<file path="src/rtl/instr_prefetch_queue_pkg.sv">
// Shared constants and width helpers for the instruction prefetch queue.
// Pure declarations: no latency, no backpressure.
package instr_prefetch_queue_pkg;

    localparam int IPQ_INSTR_WIDTH = 14;
    localparam int IPQ_NOP_ENC     = 0;

    function automatic int ipq_ptr_width(input int depth);
        return $clog2(depth);
    endfunction

    // count must represent DEPTH itself, hence one more code than the pointer
    function automatic int ipq_cnt_width(input int depth);
        return $clog2(depth + 1);
    endfunction

endpackage

</file>
<file path="src/rtl/instr_prefetch_queue_if.sv">
// Fetch-side and issue-side handshake bundle of the prefetch queue.
// master drives fetch offers, flush and issue_ready; slave is the queue itself.
interface instr_prefetch_queue_if
    import instr_prefetch_queue_pkg::*;
#(
    parameter int INSTR_WIDTH = IPQ_INSTR_WIDTH,
    parameter int DEPTH       = 4
);
    logic                              fetch_valid;
    logic [INSTR_WIDTH-1:0]            fetch_instr;
    logic                              fetch_void;
    logic                              fetch_ready;
    logic                              flush;
    logic                              issue_ready;
    logic                              issue_valid;
    logic [INSTR_WIDTH-1:0]            issue_instr;
    logic                              issue_is_void;
    logic [ipq_cnt_width(DEPTH)-1:0]   count;

    modport master (
        output fetch_valid, fetch_instr, fetch_void, flush, issue_ready,
        input  fetch_ready, issue_valid, issue_instr, issue_is_void, count
    );

    modport slave (
        input  fetch_valid, fetch_instr, fetch_void, flush, issue_ready,
        output fetch_ready, issue_valid, issue_instr, issue_is_void, count
    );
endinterface

</file>
<file path="src/rtl/instr_prefetch_queue_fifo_mem_dual.sv">
// DEPTH x WIDTH register array, synchronous write, combinational read; MSB is a void tag.
// clr_tag clears every void tag at the edge; data bits are never reset.
module fifo_mem_dual
    import instr_prefetch_queue_pkg::*;
#(
    parameter int WIDTH = IPQ_INSTR_WIDTH + 1,
    parameter int DEPTH = 4,
    localparam int AW   = ipq_ptr_width(DEPTH)
) (
    input  logic             clk,
    input  logic             clr_tag,
    input  logic             wr_en,
    input  logic [AW-1:0]    wr_addr,
    input  logic [WIDTH-1:0] wr_dat,
    input  logic [AW-1:0]    rd_addr,
    output logic [WIDTH-1:0] rd_dat
);
    logic [WIDTH-1:0] mem_q [DEPTH];
    logic [WIDTH-1:0] mem_d [DEPTH];

    always_comb begin
        mem_d = mem_q;
        if (wr_en) begin
            mem_d[wr_addr] = wr_dat;
        end
        if (clr_tag) begin
            for (int i = 0; i < DEPTH; i++) begin
                mem_d[i][WIDTH-1] = 1'b0;
            end
        end
    end

    always_ff @(posedge clk) begin
        mem_q <= mem_d;
    end

    assign rd_dat = mem_q[rd_addr];

endmodule

</file>
<file path="src/rtl/instr_prefetch_queue.sv">
// Prefetch FIFO between fetch and decode; a pushed word issues one cycle later.
// fetch_ready drops only when full; flush empties the queue and drops same-cycle traffic.
module instr_prefetch_queue
    import instr_prefetch_queue_pkg::*;
#(
    parameter int                     INSTR_WIDTH = IPQ_INSTR_WIDTH,
    parameter int                     DEPTH       = 4,
    parameter logic [INSTR_WIDTH-1:0] NOP_VALUE   = INSTR_WIDTH'(IPQ_NOP_ENC)
) (
    input  logic                   clk,
    input  logic                   reset,
    instr_prefetch_queue_if.slave  bus
);
    localparam int             PW   = ipq_ptr_width(DEPTH);
    localparam int             CW   = ipq_cnt_width(DEPTH);
    localparam logic [CW-1:0]  FULL = CW'(DEPTH);

    logic [PW-1:0]        rd_ptr_q, rd_ptr_d;
    logic [PW-1:0]        wr_ptr_q, wr_ptr_d;
    logic [CW-1:0]        count_q, count_d;
    logic                 push, pop;
    logic [INSTR_WIDTH:0] head;

    assign bus.fetch_ready = (count_q != FULL);
    assign bus.issue_valid = (count_q != '0);

    assign push = bus.fetch_valid & bus.fetch_ready & ~bus.flush;
    assign pop  = bus.issue_ready & bus.issue_valid & ~bus.flush;

    always_comb begin
        rd_ptr_d = rd_ptr_q;
        wr_ptr_d = wr_ptr_q;
        count_d  = count_q;
        if (bus.flush) begin
            rd_ptr_d = wr_ptr_q;
            count_d  = '0;
        end else begin
            if (push) wr_ptr_d = wr_ptr_q + 1'b1;
            if (pop)  rd_ptr_d = rd_ptr_q + 1'b1;
            if (push && !pop) begin
                count_d = count_q + 1'b1;
            end else if (pop && !push) begin
                count_d = count_q - 1'b1;
            end
        end
    end

    always_ff @(posedge clk) begin
        if (reset) begin
            rd_ptr_q <= '0;
            wr_ptr_q <= '0;
            count_q  <= '0;
        end else begin
            rd_ptr_q <= rd_ptr_d;
            wr_ptr_q <= wr_ptr_d;
            count_q  <= count_d;
        end
    end

    fifo_mem_dual #(
        .WIDTH (INSTR_WIDTH + 1),
        .DEPTH (DEPTH)
    ) u_mem (
        .clk     (clk),
        .clr_tag (reset),
        .wr_en   (push & ~reset),
        .wr_addr (wr_ptr_q),
        .wr_dat  ({bus.fetch_void, bus.fetch_instr}),
        .rd_addr (rd_ptr_q),
        .rd_dat  (head)
    );

    // Gating by occupancy keeps stale or never-written storage off the decoder.
    assign bus.issue_is_void = bus.issue_valid & head[INSTR_WIDTH];
    assign bus.issue_instr   = (bus.issue_valid && !head[INSTR_WIDTH])
                               ? head[INSTR_WIDTH-1:0] : NOP_VALUE;
    assign bus.count         = count_q;

endmodule

</file>
<file path="src/flat_wrapper.sv">
// flat-port wrapper written by rule: the top's interface ports become plain ports
module instr_prefetch_queue_flat import instr_prefetch_queue_pkg::*;
#(
    parameter int                     INSTR_WIDTH = IPQ_INSTR_WIDTH,
    parameter int                     DEPTH       = 4,
    parameter logic [INSTR_WIDTH-1:0] NOP_VALUE   = INSTR_WIDTH'(IPQ_NOP_ENC)
)
  (clk, reset, bus_fetch_valid, bus_fetch_instr, bus_fetch_void, bus_flush, bus_issue_ready, bus_fetch_ready, bus_issue_valid, bus_issue_instr, bus_issue_is_void, bus_count);
  instr_prefetch_queue_if #(.INSTR_WIDTH(INSTR_WIDTH), .DEPTH(DEPTH)) bus_i ();
  input  logic clk;
  input  logic reset;
  input wire logic [$bits(bus_i.fetch_valid)-1:0] bus_fetch_valid;
  input wire logic [$bits(bus_i.fetch_instr)-1:0] bus_fetch_instr;
  input wire logic [$bits(bus_i.fetch_void)-1:0] bus_fetch_void;
  input wire logic [$bits(bus_i.flush)-1:0] bus_flush;
  input wire logic [$bits(bus_i.issue_ready)-1:0] bus_issue_ready;
  output wire logic [$bits(bus_i.fetch_ready)-1:0] bus_fetch_ready;
  output wire logic [$bits(bus_i.issue_valid)-1:0] bus_issue_valid;
  output wire logic [$bits(bus_i.issue_instr)-1:0] bus_issue_instr;
  output wire logic [$bits(bus_i.issue_is_void)-1:0] bus_issue_is_void;
  output wire logic [$bits(bus_i.count)-1:0] bus_count;
  assign bus_i.fetch_valid = bus_fetch_valid;
  assign bus_i.fetch_instr = bus_fetch_instr;
  assign bus_i.fetch_void = bus_fetch_void;
  assign bus_i.flush = bus_flush;
  assign bus_i.issue_ready = bus_issue_ready;
  assign bus_fetch_ready = bus_i.fetch_ready;
  assign bus_issue_valid = bus_i.issue_valid;
  assign bus_issue_instr = bus_i.issue_instr;
  assign bus_issue_is_void = bus_i.issue_is_void;
  assign bus_count = bus_i.count;
  instr_prefetch_queue #(.INSTR_WIDTH(INSTR_WIDTH), .DEPTH(DEPTH), .NOP_VALUE(NOP_VALUE)) u_core (.clk(clk), .reset(reset), .bus(bus_i));
endmodule
</file>
<file path="config.mk">
export PLATFORM = asap7
export DESIGN_NAME = instr_prefetch_queue_flat
export DESIGN_NICKNAME = d
export VERILOG_FILES = /design/src/rtl/instr_prefetch_queue_pkg.sv /design/src/rtl/instr_prefetch_queue_if.sv /design/src/rtl/instr_prefetch_queue_fifo_mem_dual.sv /design/src/rtl/instr_prefetch_queue.sv /design/src/flat_wrapper.sv
export SDC_FILE = /design/constraint.sdc
export NUM_CORES = 1
export LEC_CHECK = 0
export ABC_CLOCK_PERIOD_IN_PS = 450
export BUFFER_PORTS_ARGS = -buffer_cell BUFx2_ASAP7_75t_R
export CORE_MARGIN = 1.2
export CORE_UTILIZATION = 60
export CORNER = BC
export CTS_CLUSTER_DIAMETER = 25
export CTS_CLUSTER_SIZE = 10
export DETAILED_ROUTE_END_ITERATION = 7
export PLACE_DENSITY_LB_ADDON = 0.08
export SLEW_MARGIN = 30
export SYNTH_ARGS = -nofsm -noshare
export SYNTH_HDL_FRONTEND = slang
export SYNTH_SLANG_ARGS = --single-unit
</file>
<file path="constraint.sdc">
# times in ps, capacitances in fF
create_clock -name clk -period 450 [get_ports clk]
set_clock_uncertainty 5 [all_clocks]
set_input_delay 45 -clock clk [delete_from_list [all_inputs] [get_ports clk]]
set_output_delay 45 -clock clk [all_outputs]
set_load 0.5 [all_outputs]
</file>
# Word-level counts from Yosys, hierarchy flattened
# Cells that the tools add are included.
dict set report totals {
  regBits 67
  inputBits 20
  out_inout_bits 20
  word_cells 52
}
dict set report op_classes {
  addsub 4
  n_lt_le_gt_ge 3
  n_eq_ne 1
  n_mux 11
  bitwise_logic 10
  reduce_logical 12
}
# operator count
set op_table {}
lappend op_table {{bitwise mux 60 bit} 1}
lappend op_table {{2-to-1 mux 15 bit} 3}
lappend op_table {{binary-select mux 15 bit (select 2 bit)} 1}
lappend op_table {{demux 15 bit (select 2 bit)} 1}
lappend op_table {{2-to-1 mux 14 bit} 1}
lappend op_table {{AND 1 bit} 6}
lappend op_table {{greater-or-equal comparator 3 bit (second input constant)} 2}
lappend op_table {{2-to-1 mux 3 bit} 2}
lappend op_table {{inverter 2 -> 3 bit} 2}
lappend op_table {{adder 2 x 1 -> 2 bit (second input constant)} 2}
lappend op_table {{logical AND 1 bit} 4}
lappend op_table {{2-to-1 mux 2 bit} 2}
lappend op_table {{nonzero test 2 bit} 2}
lappend op_table {{adder 3 x 1 -> 3 bit (second input constant)} 1}
lappend op_table {{zero test 1 bit} 3}
lappend op_table {{less-than comparator 3 x 1 -> 1 bit (second input constant)} 1}
lappend op_table {{inequality test 3 bit (second input constant)} 1}
lappend op_table {{nonzero test 3 bit} 1}
lappend op_table {{subtractor 3 x 1 -> 3 bit (second input constant)} 1}
lappend op_table {{inverter 1 bit} 2}
lappend op_table {{AND reduction 2 bit} 1}
lappend op_table {{OR reduction 2 bit} 1}

# Logic depth before layout (Yosys ltp)
dict set report logic_depth {
  word_depth 7
  depth_mapped 6
  ltp_nobuf 5
}

# Cells and area by module
# Synthesis repeated with hierarchy kept, for this count alone.
dict set report unflattened {
  hier_cells 413
  area_unflattened_um2 50.724
}
# mod n_inst cells_each area_per_inst_um2 seq_area_each_um2
set by_module_without_submodules {}
lappend by_module_without_submodules {fifo_mem_dual 1 338 42.209 17.496}
lappend by_module_without_submodules {instr_prefetch_queue 1 75 8.515 2.041}

# Least setup slack after synthesis
# No wires, ideal clock.
dict set report synth_timing {
  path_kind {register to output}
  startpoint {register u_core.rd_ptr_q[1]}
  endpoint {output port bus_issue_instr[0]}
  arrival_time_ps 158.8
  required_time_ps 400.0
  setup_slack_ps 241.2
  path_stages_with_launch 6
  path_buffers 1
  path_cell_list {DFFHQNx1 > INVx1 > OA211x2 > AOI211x1 > BUFx3 > OA21x2}
}
dict set report synth_via {
  elab_chain_len 7
}
# item line_no
set synth_lines {}
lappend synth_lines {{from (decl)} instr_prefetch_queue.sv:18} ;# logic [PW-1:0] rd_ptr_q, rd_ptr_d;
lappend synth_lines {{from (signal assigned)} instr_prefetch_queue.sv:54} ;# rd_ptr_q <= rd_ptr_d;
lappend synth_lines {{inverter 2 -> 3 bit (implied by the code) (*)} instr_prefetch_queue_fifo_mem_dual.sv:37} ;# assign rd_dat = mem_q[rd_addr];
lappend synth_lines {{binary-select mux 15 bit (select 2 bit) (*)} instr_prefetch_queue_fifo_mem_dual.sv:37}
lappend synth_lines {{2-to-1 mux 15 bit (implied by the code) (*) (2 in series)} instr_prefetch_queue_fifo_mem_dual.sv:37}
lappend synth_lines {{zero test 1 bit} instr_prefetch_queue.sv:75} ;# assign bus.issue_instr = (bus.issue_valid && !head[INSTR_WIDTH])
lappend synth_lines {{logical AND 1 bit} instr_prefetch_queue.sv:75}
lappend synth_lines {{2-to-1 mux 14 bit (*)} instr_prefetch_queue.sv:76} ;# ? head[INSTR_WIDTH-1:0] : NOP_VALUE;
lappend synth_lines {{to (decl)} flat_wrapper.sv:19} ;# output wire logic [$bits(bus_i.issue_instr)-1:0] bus_issue_instr;
# Every way passes the cells marked *; elsewhere a longest branch is shown, timed or not. The select of a mux whose other input is x is not followed.

# Final worst setup path
dict set report layout_timing {
  startpoint {register u_core.rd_ptr_q[1]}
  endpoint {output port bus_issue_instr[10]}
}
# The elaborated chain is that of the path after synthesis.

==> key figures <==
Outcome
  • Status: finished clean

Layout
  • Area Overhead vs Synth: 5.43%
  • Fillers: 480
  • Final core utilization: between 60% and 70%
  • Layout cell share with drive strength beyond 1: 41.1%
  • Antenna Cells: 0
  • Final Net Count: between 400 and 500

Clocking
  • Setup bufs post-CTS: 0
  • CTS clk-pin slew, worst paths: about 25 ps
  • Hold_buf cts: 0
  • H-tree Lvls: 3
  • CTS max path bufs: 2
  • Clock Latency Late Sink: 46 ps
  • Num CTS Buffers: 9
  • CTS tree: done
  • Clk sink count: 67
  • Root Buffer: BUFx2
  • # resized after CTS: 0

Setup path
  • Worst endpoint required time: 400 ps
  • R2r endpoint: u_core.rd_ptr_q[1]
  • CP Class: flip-flop to primary output
  • Crit-path max FO: 17
  • CP delay by family, top: compound AO/OA/AOI/OAI gates
  • Worst setup EP type: primary output
  • Worst path arrival time: roughly 330 ps
  • RR Startpoint: u_core.rd_ptr_q[0]
  • Worst path slowest cell: DFFHQNx1
  • R2R Setup Slk: 211 ps
  • Worst r2r path cells: 5
  • Critical Path Start Type: flip-flop
  • Bufs and invs on worst path: 2
  • Crit-path max cell delay: 76 ps
  • CP Cell Sequence: INVx1 > OA211x2 > AOI211x1 > OA21x2 > BUFx2

STA
  • FMAX: 2620 MHz
  • Crit share post-route: between 80% and 90%
  • Normalized max-slew margin: 45.2%
  • Endpoints failing setup: 0
  • Final Hold Fails: 0
  • Setup ws final: 68.0 ps
  • RSZ-0062 raised after global routing: no
  • Slew Viols, Final: 0
  • TNS Setup: 0 ps
  • Slew @ Worst Pin: 175 ps
  • Final Critical Period: 382 ps

Yosys
  • Synth Cell Area: 51.3 sq um
  • Number of synthesized register bits: 67
  • Yosys warns: 1
  • Top cells by area, synth: DFFHQNx1, OA21x2, OR4x1, OA211x2, NAND2x1
  • Top post-synthesis cells by count: OA21x2, INVx1, DFFHQNx1, OR4x1, NAND2x1
  • Post-synth top flop: DFFHQNx1
  • Synth Instances: around 420
  • Asr flop ratio synth: 0%
  • Distinct cells, synth: 26
  • Most frequent cell after synthesis: OA21x2
  • Syn Nets: roughly 440
  • Seq/Total Area, Yosys: 38.1%
  • Synth top area share: 38.1%
  • Mean area per synthesized cell: 0.123 sq um
  • Yosys top cell by area: DFFHQNx1

Power
  • Psw: around 0.17 mW
  • Peak VDD IR: 3.02 mV
  • Comb pwr share: approximately a quarter
  • Register share of total power: 53.7%
  • Clk pwr share: 22.1%
  • Power Density: 11200 nW/um^2
  • Pleak: 33.7 nW
  • Sw Share: about 28%
  • Pint: 0.436 mW

Floorplan
  • Die Ht: between 10 and 15 microns
  • Top-level port count: 40
  • Initial Util: 62.7%
  • Row cnt: 33
  • Core area: 81.8 sq um
  • Die ar.: between 100 and 150 sq um
  • Die X: 11.6 microns

GRT
  • GRT overflow: 0
  • Vias in the first global route: approximately 3.3k
  • First-pass GRT wire length: 1610 microns
  • Largest net degree at the start of global routing: 67
  • Total Routing Usage GR: about 9.1%

Detailed routing
  • First-pass detailed-route iteration total: 4
  • DR WL/cell: 1.97 microns
  • Vias: about 3.7k
  • DRC violations left: 0
  • DRT antenna net count: 0
  • Routed WL: 995 microns
  • Vias per cell: between 7 and 8
  • Iter 0 DRT Violations: 88

Worst hold path
  • Min-delay src: bus_flush
  • Hold Crit Class: input port to flip-flop
  • WHS Path Cells: 3
  • Hold EP: u_core.rd_ptr_q[0]

Placed design
  • Routability cong.: approximately 0.54
  • Port Buf Inserts: 39
  • Pre-CTS setup slack: 127 ps
  • HPWL after detailed placement: 594 microns

Flow run
  • Max_cap viols: 0
## area by class of cell
cell class	count	area [sq um]	area share (%)
Clock buffer	15	1.27	2.35
Tap cell	66	1.92	3.56
Multi-Input combinational cell	242	24.9	46.1
Timing Repair Buffer	41	3.02	5.58
Sequential cell	67	19.6	36.2
Clock inverter	1	0.0729	0.135
Inverter	72	3.30	6.09
## power by group through the flow
stage          sequential, mW  clock (mW)  combinational (mW)
6_report                0.324       0.133               0.147
5_1_grt                 0.327       0.140               0.154
4_1_cts                 0.325       0.134               0.146
3_5_place_dp            0.334           0               0.145
3_3_place_gp            0.333           0               0.145
2_1_floorplan           0.328           0               0.137
## sequential cells by signal (all words and copies together), names as in the netlist
name,count
u_core.bus.count,3
u_core.rd_ptr_q,2
u_core.u_mem.mem_q,60
u_core.wr_ptr_q,2
## per-stage QoR
step	std cells	power [mW]	hold slack (ps)	area [sq um]
2_1_floorplan	418	0.465	39.4	51.3
3_3_place_gp	488	0.478	40.4	52.7
3_5_place_dp	488	0.479	40.7	52.7
4_1_cts	504	0.605	19.5	54.1
5_1_grt	504	0.622	18.4	54.1
6_report	504	0.605	20.1	54.1
## worst register-to-register path, delay by kind of cell (launching register included)
kind | cells | stage delay, ps
flip-flops | 1 | 88
AND/OR/NAND/NOR | 1 | 23
buffers and inverters | 2 | 79
AO/OA/AOI/OAI | 1 | 9
XOR/XNOR | 1 | 27
## worst max path at each step
stage,slack [ps],cells past startpoint,start,end
finish,68,5,u_core.rd_ptr_q[1],bus_issue_instr[10]
global route,60,5,u_core.rd_ptr_q[1],bus_issue_instr[10]
CTS,75,5,u_core.rd_ptr_q[1],bus_issue_instr[8]
detailed placement,127,5,u_core.rd_ptr_q[1],bus_issue_instr[8]
global placement,132,5,u_core.rd_ptr_q[1],bus_issue_instr[8]
floorplan,241,5,u_core.rd_ptr_q[1],bus_issue_instr[0]
## metal layers
metal | wire length, microns | vias up | track usage [%]
M1 | - | 1476 | -
M2 | 395 | 1998 | 21.3
M3 | 477 | 229 | 18.1
M4 | 95 | 32 | 2.03
M5 | 26 | 0 | 2.70
M6 | 0 | 0 | 0
M7 | 0 | - | 0
## cell usage in the layout, fill, tap and decap left out, types with 2 or more instances in the layout
master,instances
AND2x2,4
AND3x1,5
AND4x1,2
AND4x2,4
AO21x1,11
AOI211x1,3
AOI21x1,3
BUFx2,50
BUFx3,2
BUFx4f,4
DFFHQNx1,66
INVx1,68
INVx2,3
NAND2x1,35
NOR2x1,2
OA211x2,33
OA21x2,72
OR3x1,4
OR4x1,57
XNOR2x2,2
## logic make-up after synthesis
group | share of synthesized area [%]
and+or+nand+nor | 21.6
AOI/OAI and AO/OA | 26.4
buffers and inverters | 13.3
DFF | 38.1
xor gates and xnor gates | 0.625
Power figures use the tool's default switching activity.
